--- src/rtl/merge_tree_feeder.sv ---
// Upstream feeder for the 8-leaf merge sorter tree: deals RUN_LEN-record runs round-robin
// onto the leaf lanes, then terminates every lane with one SENTINEL.
module merge_tree_feeder #(
  parameter int unsigned RUN_LEN  = 4,
  parameter logic [31:0] SENTINEL = 32'hFFFFFFFF
) (
  input  logic         clk,
  input  logic         rst,
  input  logic         start,
  input  logic [15:0]  total_len,
  input  logic [31:0]  s_data,
  input  logic         s_valid,
  output logic         s_ready,
  output logic [255:0] din,
  output logic [7:0]   enq,
  input  logic [7:0]   full,
  output logic         busy,
  output logic         done,
  output logic         order_err,
  output logic [15:0]  fed_cnt
);

  localparam logic [15:0] RunLast = 16'(RUN_LEN - 1);

  typedef enum logic [1:0] {StIdle, StFeed, StPad, StDone} state_e;

  state_e      state_q;
  logic [15:0] total_q;
  logic [15:0] fed_cnt_q;
  logic [15:0] run_pos_q;
  logic [2:0]  lane_q;
  logic [31:0] prev_q;
  logic        order_err_q;
  logic        hs;
  logic [7:0]  slot_lo;

  // Lane 0 sits in the top slot of the bus, lane 7 in the bottom one.
  assign slot_lo = {~lane_q, 5'b0};

  // Enqueue is combinational so a record is pushed in the same cycle it is accepted.
  always_comb begin
    s_ready = 1'b0;
    hs      = 1'b0;
    enq     = '0;
    din     = '0;
    unique case (state_q)
      StFeed: begin
        s_ready = !full[lane_q];
        hs      = s_valid && !full[lane_q];
        if (hs) begin
          enq[lane_q]      = 1'b1;
          din[slot_lo +: 32] = s_data;
        end
      end
      StPad: begin
        if (!full[lane_q]) begin
          enq[lane_q]      = 1'b1;
          din[slot_lo +: 32] = SENTINEL;
        end
      end
      StIdle, StDone: ;
    endcase
  end

  always_ff @(posedge clk) begin
    if (rst) begin
      state_q     <= StIdle;
      total_q     <= '0;
      fed_cnt_q   <= '0;
      run_pos_q   <= '0;
      lane_q      <= '0;
      prev_q      <= '0;
      order_err_q <= 1'b0;
    end else begin
      unique case (state_q)
        StIdle: begin
          if (start) begin
            total_q     <= total_len;
            fed_cnt_q   <= '0;
            run_pos_q   <= '0;
            lane_q      <= '0;
            order_err_q <= 1'b0;
            state_q     <= (total_len == 16'd0) ? StPad : StFeed;
          end
        end
        StFeed: begin
          if (hs) begin
            fed_cnt_q <= fed_cnt_q + 16'd1;
            prev_q    <= s_data;
            // Ordering is only meaningful inside a run; a new run may restart low.
            if (run_pos_q != 16'd0 && s_data < prev_q) order_err_q <= 1'b1;
            if (run_pos_q == RunLast) begin
              run_pos_q <= '0;
              lane_q    <= lane_q + 3'd1;
            end else begin
              run_pos_q <= run_pos_q + 16'd1;
            end
            if (fed_cnt_q == total_q - 16'd1) begin
              state_q   <= StPad;
              lane_q    <= '0;
              run_pos_q <= '0;
            end
          end
        end
        StPad: begin
          if (!full[lane_q]) begin
            lane_q <= lane_q + 3'd1;
            if (lane_q == 3'd7) state_q <= StDone;
          end
        end
        StDone: state_q <= StIdle;
      endcase
    end
  end

  assign busy      = (state_q == StFeed) || (state_q == StPad);
  assign done      = (state_q == StDone);
  assign order_err = order_err_q;
  assign fed_cnt   = fed_cnt_q;

endmodule

--- config.mk ---
export PLATFORM = asap7
export DESIGN_NAME = merge_tree_feeder
export DESIGN_NICKNAME = d
export VERILOG_FILES = /design/src/rtl/merge_tree_feeder.sv
export SDC_FILE = /design/constraint.sdc
export NUM_CORES = 1
export LEC_CHECK = 0
export BUFFER_PORTS_ARGS = -buffer_cell BUFx2_ASAP7_75t_R
export CAP_MARGIN = 30
export CORE_MARGIN = 2
export CORE_UTILIZATION = 35
export CORNER = TC
export DETAILED_ROUTE_END_ITERATION = 7
export MAX_ROUTING_LAYER = M5
export PLACE_DENSITY = 0.67
export SLEW_MARGIN = 20
export SYNTH_ARGS = -nofsm -noshare
export SYNTH_HDL_FRONTEND = slang
export SYNTH_SLANG_ARGS = --single-unit
--- constraint.sdc ---
# times in ps, capacitances in fF
create_clock -name clk -period 660 [get_ports clk]
set_input_delay 66 -clock clk [delete_from_list [all_inputs] [get_ports clk]]
set_output_delay 66 -clock clk [all_outputs]
set_load 2 [all_outputs]
--- asap7_excerpts/config.mk ---
# From asap7/config.mk (excerpt)
# A value set with ?= is a default, which the design's own settings replace.
export DONT_USE_CELLS          = *x1p*_ASAP7* *xp*_ASAP7*
export DONT_USE_CELLS          += SDF* ICG*
export IO_PLACER_H             ?= M4
export IO_PLACER_V             ?= M5
export MIN_ROUTING_LAYER       ?= M2
export MIN_CLK_ROUTING_LAYER   ?= M4
export MAX_ROUTING_LAYER       ?= M7
--- asap7_excerpts/tech.lef ---
# From asap7/lef/asap7_tech_1x_201209.lef (excerpt)
LAYER M1
  TYPE ROUTING ;
  DIRECTION VERTICAL ;
  PITCH 0.036 ;
  WIDTH 0.018 ;
END M1
LAYER M2
  TYPE ROUTING ;
  DIRECTION HORIZONTAL ;
  WIDTH 0.018 ;
  PITCH 0.045 0.036 ;
END M2
LAYER M3
  TYPE ROUTING ;
  DIRECTION VERTICAL ;
  PITCH 0.036 ;
  WIDTH 0.018 ;
END M3
LAYER M4
  TYPE ROUTING ;
  DIRECTION HORIZONTAL ;
  PITCH 0.048 ;
  WIDTH 0.024 ;
END M4
LAYER M5
  TYPE ROUTING ;
  DIRECTION VERTICAL ;
  PITCH 0.048 ;
  WIDTH 0.024 ;
END M5
LAYER M6
  TYPE ROUTING ;
  DIRECTION HORIZONTAL ;
  PITCH 0.064 ;
  WIDTH 0.032 ;
END M6
LAYER M7
  TYPE ROUTING ;
  DIRECTION VERTICAL ;
  PITCH 0.064 ;
  WIDTH 0.032 ;
  TYPE ROUTING ;
  DIRECTION VERTICAL ;
END M7
# From asap7/lef/asap7sc7p5t_28_R_1x_220121a.lef (excerpt)
SITE asap7sc7p5t
  CLASS CORE ;
  SIZE 0.054 BY 0.270 ;
END asap7sc7p5t
--- asap7_excerpts/setRC.tcl ---
# From asap7/setRC.tcl (excerpt)
# Resistance in kohm and capacitance in fF, per um of wire. Final timing uses extracted values instead.
set_layer_rc -layer M2 -resistance 4.62311E-02 -capacitance 1.84542E-01
set_layer_rc -layer M3 -resistance 3.63251E-02 -capacitance 1.53955E-01
set_layer_rc -layer M4 -resistance 2.03083E-02 -capacitance 1.89434E-01
set_layer_rc -layer M5 -resistance 1.93005E-02 -capacitance 1.71593E-01
set_layer_rc -layer M6 -resistance 1.18619E-02 -capacitance 1.76146E-01
set_layer_rc -layer M7 -resistance 1.25311E-02 -capacitance 1.47030E-01
set_wire_rc -signal -resistance 3.23151E-02 -capacitance 1.73323E-01
set_wire_rc -clock -resistance 5.13971E-02 -capacitance 1.44549E-01
--- asap7_excerpts/cells.lib ---
/* Parts of the Liberty data used for synthesis and timing (excerpt, values as in the source). It
   holds, for a selection of cell families, the type with the most instances after synthesis. It
   also covers part of the worst setup path after layout. Some of that path's arcs have their delay
   table, in full. Of an arc's conditions, only those that set its delay on the path are kept. Units
   and nominal conditions, the same in each file, are given once. Other cells, attributes and tables
   are omitted. */
/* asap7/lib/NLDM/asap7sc7p5t_OA_RVT_TT_nldm_211120.lib.gz */
library (asap7sc7p5t_OA_RVT_TT_nldm_211120) {
  delay_model : table_lookup;
  capacitive_load_unit (1,ff);
  leakage_power_unit : "1pW";
  time_unit : "1ps";
  voltage_unit : "1V";
  nom_temperature : 25;
  nom_voltage : 0.7;
  operating_conditions (PVT_0P7V_25C) {
    process : 1;
    temperature : 25;
    voltage : 0.7;
  }
  lu_table_template (delay_template_7x7_x1) {
    variable_1 : input_net_transition;
    variable_2 : total_output_net_capacitance;
  }
  cell (OA21x2_ASAP7_75t_R) {
    area : 0.10206;
    leakage_power () {
      value : 177.822;
    }
    pin (Y) {
      direction : output;
      function : "(A1 * B) + (A2 * B)";
      max_capacitance : 92.16;
      timing () {
        related_pin : "B";
        timing_sense : positive_unate;
        timing_type : combinational;
        when : "(A1 * !A2)";
        cell_rise (delay_template_7x7_x1) {
          index_1 ("5, 10, 20, 40, 80, 160, 320");
          index_2 ("1.44, 2.88, 5.76, 11.52, 23.04, 46.08, 92.16");
          values ( \
            "21.7928, 25.4705, 31.8497, 43.6419, 66.6094, 112.272, 203.448", \
            "22.9436, 26.6196, 33.0126, 44.8115, 67.7867, 113.45, 204.626", \
            "25.2324, 28.9025, 35.2839, 47.0827, 70.0692, 115.737, 206.917", \
            "29.2952, 33.0099, 39.4472, 51.2875, 74.2873, 119.955, 211.137", \
            "35.3927, 39.2085, 45.718, 57.6294, 80.7269, 126.425, 217.599", \
            "43.9124, 47.909, 54.5765, 66.5786, 89.7647, 135.739, 226.766", \
            "55.1543, 59.5648, 66.5564, 78.8002, 101.9, 147.681, 239.123" \
          );
        }
      }
    }
    pin (A1) {
      direction : input;
      capacitance : 0.554684;
      rise_capacitance : 0.547145;
      fall_capacitance : 0.554684;
    }
    pin (A2) {
      direction : input;
      capacitance : 0.584891;
      rise_capacitance : 0.583924;
      fall_capacitance : 0.584891;
    }
    pin (B) {
      direction : input;
      capacitance : 0.572654;
      rise_capacitance : 0.572654;
      fall_capacitance : 0.565111;
    }
  }
}
/* asap7/lib/NLDM/asap7sc7p5t_SEQ_RVT_TT_nldm_220123.lib */
library (asap7sc7p5t_SEQ_RVT_TT_nldm_220123) {
  cell (DFFHQNx1_ASAP7_75t_R) {
    area : 0.2916;
    leakage_power () {
      value : 229.737;
    }
    pin (QN) {
      direction : output;
      function : "IQN";
      max_capacitance : 46.08;
    }
    pin (CLK) {
      direction : input;
      capacitance : 0.474736;
      rise_capacitance : 0.474467;
      fall_capacitance : 0.474736;
    }
    pin (D) {
      direction : input;
      capacitance : 0.558822;
      rise_capacitance : 0.558822;
      fall_capacitance : 0.555706;
    }
    ff (IQN,IQNN) {
      clocked_on : "CLK";
      next_state : "!D";
    }
  }
}
/* asap7/lib/NLDM/asap7sc7p5t_SIMPLE_RVT_TT_nldm_211120.lib.gz */
library (asap7sc7p5t_SIMPLE_RVT_TT_nldm_211120) {
  lu_table_template (delay_template_7x7_x1) {
    variable_1 : input_net_transition;
    variable_2 : total_output_net_capacitance;
  }
  cell (AND2x2_ASAP7_75t_R) {
    area : 0.08748;
    leakage_power () {
      value : 149.786;
    }
    pin (Y) {
      direction : output;
      function : "(A * B)";
      max_capacitance : 92.16;
    }
    pin (A) {
      direction : input;
      capacitance : 0.483326;
      rise_capacitance : 0.483326;
      fall_capacitance : 0.470103;
    }
    pin (B) {
      direction : input;
      capacitance : 0.526322;
      rise_capacitance : 0.526025;
      fall_capacitance : 0.526322;
    }
  }
  cell (AND4x1_ASAP7_75t_R) {
    area : 0.10206;
    pin (Y) {
      direction : output;
      function : "(A * B * C * D)";
      max_capacitance : 46.08;
      timing () {
        related_pin : "C";
        timing_sense : positive_unate;
        timing_type : combinational;
        cell_rise (delay_template_7x7_x1) {
          index_1 ("5, 10, 20, 40, 80, 160, 320");
          index_2 ("0.72, 1.44, 2.88, 5.76, 11.52, 23.04, 46.08");
          values ( \
            "29.1227, 33.2844, 40.2622, 52.5366, 75.6765, 121.208, 212.035", \
            "30.149, 34.2981, 41.2794, 53.57, 76.6978, 122.235, 213.059", \
            "31.9729, 36.1195, 43.0939, 55.3747, 78.5189, 124.06, 214.892", \
            "35.315, 39.5005, 46.5106, 58.8373, 81.9957, 127.555, 218.387", \
            "40.4174, 44.717, 51.9098, 64.4859, 87.8195, 133.384, 224.23", \
            "48.2409, 52.7504, 60.1525, 72.8485, 96.2897, 142.225, 233.187", \
            "58.9637, 63.9087, 71.7475, 84.7409, 108.339, 154.215, 245.122" \
          );
        }
      }
    }
    pin (A) {
      direction : input;
      capacitance : 0.59462;
      rise_capacitance : 0.593463;
      fall_capacitance : 0.59462;
    }
    pin (B) {
      direction : input;
      capacitance : 0.552521;
      rise_capacitance : 0.552521;
      fall_capacitance : 0.541169;
    }
    pin (C) {
      direction : input;
      capacitance : 0.549304;
      rise_capacitance : 0.549304;
      fall_capacitance : 0.53609;
    }
    pin (D) {
      direction : input;
      capacitance : 0.567779;
      rise_capacitance : 0.567779;
      fall_capacitance : 0.554802;
    }
  }
}
# After elaboration in Yosys (flattened, before gate mapping)
# Cells that the tools add are included.
# word_totals
mem_count	0
rom_bits	0
out_inout_bits	284
input_bits	60
ff_bits	86
latchBits	0
mem_bits_rw	0
wordCells	86
# classes
muxes	36
div_mod_pow	0
multipliers	0
n_shift	3
n_eq_ne	13
n_reduce_logical	16
n_lt_le_gt_ge	3
n_bitwise	3
add_sub_neg	5
# op_table
op	n
256-bit bitwise AND	2
256-bit two-way mux	2
256-bit case mux with 2 select lines	1
32-bit by 10-bit variable shift with 256-bit output (first input constant)	1
32-bit by 10-bit variable part select with 256-bit output	1
32-bit by 10-bit variable part select with 256-bit output (first input constant)	1
16-bit two-way mux	5
16-bit case mux with 2 select lines	2
16-bit by 1-bit adder with 16-bit output (second input constant)	2
32-bit less-than comparator	1
16-bit == test	1
16-bit by 2-bit == test with 1-bit output (second input constant)	1
16-bit zero test	1
8-bit two-way mux	2
8-bit case mux with 2 select lines	1
16-bit nonzero test	1
16-bit by 1-bit subtractor with 16-bit output (second input constant)	1
3-bit two-way mux	5
2-bit two-way mux	6
2-bit != test (second input constant)	6
8-bit negator with 10-bit output	1
5-bit AND reduction	2
3-bit case mux with 3 select lines	1
2-bit case mux with 4 select lines	1
21 further kinds	31

# Longest topological paths before layout
# depth
word_depth	7
mapped_depth	11
ltp_nobuf	8

# Least setup slack after synthesis
# OpenSTA, ideal clock, no wires.
# synth_timing
path_type	register to output
from	register lane_q[1]
to	output port din[163]
arrival_ps	363.0
slack_ps	231.0
required_ps	594.0
stages_incl_launch_ff	11
n_path_buf	2
cell_sequence	DFFHQNx1 > BUFx3 > INVx1 > OAI21x1 > AOI21x1 > NAND2x1 > AND3x1 > OR2x2 > AND4x1 > BUFx2 > OA21x2
# synth_between
elab_chain_cells	6
word_cells_on_any_way	14
classes_between	1 x add/sub; 3 x shift; 5 x mux; 3 x bitwise; 2 x reduce/logical
# synth_rtl
element	line_no	rtl
start, declared	31	logic [2:0] lane_q;
start signal, assigned	94	lane_q <= lane_q + 3'd1;
start signal, assigned	107	lane_q <= lane_q + 3'd1;
3-bit inverter / 1-bit binary-select mux with 3-bit select (equally long branches)	38, 49, 56	
8-bit negator with 10-bit output / 1-bit two-way mux (equally long branches)	--	
32-bit by 10-bit variable part select with 256-bit output (tied with other cells)	58	din[slot_lo +: 32] = SENTINEL;
256-bit bitwise AND (no source line) / 1-bit logical AND (equally long branches)	--	
256-bit two-way mux (on tied branches)	56, 50	
256-bit case mux with 2 select lines (*)	46	unique case (state_q)
end, declared	14	output logic [255:0] din,
# Every way passes the cells marked *; elsewhere a longest branch is shown, timed or not. The select of a mux whose other input is x is not followed.

# Final worst setup path
# layout_timing
from	register lane_q[1]
to	output port din[136]
# Same word-level chain as after synthesis.

# Cells and area after synthesis, for the excerpt's cell types
# synth_cells_by_type
cell	n	total_area_um2
AND2x2	157	13.734
OA21x2	131	13.370
DFFHQNx1	86	25.078
AND4x1	18	1.837
types not in the excerpt (37)	507	51.103
total	899	105.122

# Cell delays on the worst setup path of the routed design
# Loads are pin plus wire capacitance. Wire resistance can move a delay away from a plain table lookup.
# layout_path_start
path_type	register to output
launch_clk_at_ps	64.8
# layout_path_arcs
cell	arc	edges	input_wire_delay_ps	input_transition_ps	output_load_fF	cell_delay_ps	t_out_ps
DFFHQNx1	CLK->QN	rise->rise	0.0	25.8	10.18	96.8	161.6
INVx1	A->Y	rise->fall	1.4	102.7	4.82	46.5	209.5
OAI21x1	A1->Y	fall->rise	0.3	58.5	1.30	26.0	235.8
AOI21x1	A2->Y	rise->fall	0.2	29.6	2.40	18.1	254.1
NAND2x1	B->Y	fall->rise	0.1	22.9	3.39	25.6	279.8
AND2x2	B->Y	rise->rise	0.4	38.3	2.45	31.2	311.4
OR2x2	A->Y	rise->rise	0.2	16.9	5.61	31.6	343.1
AND4x1	C->Y	rise->rise	0.8	30.0	12.67	82.8	426.8
BUFx3	A->Y	rise->rise	4.6	124.4	12.75	53.6	485.0
OA21x2	B->Y	rise->rise	2.9	46.0	1.30	29.8	517.7
BUFx2	A->Y	rise->rise	0.2	17.5	2.26	23.1	541.1
# layout_path_end
arrival_ps	541.3
required_ps	594.0
slack_ps	52.7

==> reports/metrics.yaml <==
ios: 344
drc_errors: 0
cpLargestDelayFamily: "simple AND/OR/NAND/NOR gates"
ctsHoldBuffers: 0
setup_viol_count_final: 0
required_ps: 594
path_buf_inv: 3
final_max_slew_viol_count: 0
grt_pass1_vias: 8346
clk_pin_slew_worst_paths_ps: 27
pre_cts_ws_ps: 121
power_mw: 0.627
clock_skew_ps: 4.82
path_cells: "INVx1 > OAI21x1 > AOI21x1 > NAND2x1 > AND2x2 > OR2x2 > AND4x1 > BUFx3 > OA21x2 > BUFx2"
yosysMostFrequentCell: "AND2x2"
dpl.hpwl_microns: 2880
cts_buffer_depth: 2
max-cap-violations: 0
powerDensity_nw_per_um2: 4790
syn_nets: 959
crit_path_max_incr_delay_ps: 97
finalSetupTns_ps: 0
p_leak_nw: 153
start_kind: "flop"
synth_top_area_frac: 0.239
vdd_drop_max_uv: 1890
hold_viol: 0
cp-end-kind: "output port"
port_buffers: 343
h-tree-depth: 3
routed-via-count: 9718
setup_ws_ps: 52.7
first_pass_iters: 4
vias_per_cell: 7.40
synth_area_leaders: "DFFHQNx1 (24%), AND2x2 (13%), OA21x2 (13%)"
grt_usage: 0.119
fin_crit_sh: 0.920
fmax_mhz: 1650
synth_cells: 899
cts_root_buf: "BUFx4"
cts_sinks: 86
worstPathArrival_ps: 541
clock_latency_ps: 67
die_h_microns: 21.3
fin_crit_ps: 607
yosys-top-cells-count: "AND2x2 (157), OA21x2 (131), DFFHQNx1 (86)"
synth.distinct_cells: 41
die_x_microns: 21.3
layoutNonFillerInstCount: 1314
cts_resized: 0
final_antenna_net_count: 0
initial_core_util: 0.359
max_slew_margin: 0.263
grt_max_degree: 129
syn_area_sq_um: 105
async_flop_share: 0
holdCritPathClass: "in -> reg"
n_antenna_cell: 0
hold_ws_ps: 19.7
wl_microns: 3640
row_count: 63
postCtsSetupRepairBufs: 0
stdcell_area_sq_um: 131
cts-buffers-inserted: 9
synth-main-ff-cell: "DFFHQNx1"
floorplan.core_area_sq_um: 293
synth-seq-cells: 86
tightest_slew_ps: 236
grt_first_pass_wirelength_microns: 5210
rsz0062_at_grt: "false"
cpMaxStageDelayCell: "DFFHQNx1"
seq_area_frac_synth: 0.239
outcome: "complete, no violations"
fillCellCount: 1595
routabilityCongestion: 0.680
yosysWarnings: 1
dp.cells: 1294
wl_per_cell_microns: 2.77
placedInstanceArea_sq_um: 128
layout.nets: 1244
dieArea_sq_um: 455
synth_top_cell_by_area: "DFFHQNx1"
finalCoreUtilization: 0.447
syn2layout_area_growth_pct: 24.6
critical_path_class: "reg -> out"
dr.first_iter.drc_count: 241
grt_overflow: 0
avgSynthCellArea_sq_um: 0.117
cp_max_fo: 17
tritoncts: "built"
final_layout_size_suffix_gt1_frac: 0.681
area by class of cell:
| class | instances | area (sq um) | area share |
|---|---|---|---|
| Clock buffer | 13 | 1.39 | 0.0106 |
| Clock inverter | 2 | 0.175 | 0.00134 |
| Multi-Input combinational cell | 694 | 72.3 | 0.552 |
| Sequential cell | 86 | 25.1 | 0.191 |
| Inverter | 37 | 1.62 | 0.0124 |
| Tap cell | 126 | 3.67 | 0.0280 |
| Timing Repair Buffer | 356 | 26.8 | 0.204 |
flip-flops by register name (all words and copies together), names as in the netlist:
| register | cells |
|---|---|
| order_err | 1 |
| run_pos_q | 16 |
| total_q | 16 |
| lane_q | 3 |
| prev_q | 32 |
| state_q | 2 |
| fed_cnt | 16 |
report_power, final:
group	switching [mW]	total (mW)	internal, mW
combinational	0.167	0.315	0.147
clock	0.0543	0.0915	0.0372
sequential	0.0307	0.221	0.190
kinds of logic (layout without fill, tap and decap cells):
logic type	count (synthesis)	count (layout)	synth area share
AOI/OAI and AO/OA	294	294	0.306
and+or+nand+nor	348	348	0.304
xor gates and xnor gates	45	45	0.0688
DFF	86	86	0.239
buffers and inverters	119	408	0.0738
adders and majority gates	7	7	0.00874
final timing paths:
path	from	cells after the start	endpoint	slack, ps
setup / recovery	lane_q[1]	10	din[136]	53
hold / removal	rst	2	run_pos_q[1]	20
setup reg to reg	total_q[1]	8	run_pos_q[6]	200
hold reg to reg	order_err	1	order_err	52
layer usage:
metal,vias to the layer above,wire [microns],track usage
M1,3716,-,-
M2,5078,1450,0.210
M3,743,1600,0.169
M4,181,415,0.0379
M5,0,175,0.0291
M6,0,0,-
M7,-,0,-
cell usage in the layout (no fill, tap or decap), types with 14 or more instances in the layout:
cell,count
BUFx2,343
OAI21x1,16
INVx1,37
XOR2x2,23
OR2x2,15
OA21x2,131
OR3x1,14
DFFHQNx1,86
XNOR2x2,21
AND3x1,32
NAND2x1,65
AND2x2,157
OA211x2,63
AO21x1,46
OR4x1,18
AND4x1,18
Power figures use the tool's default switching activity.
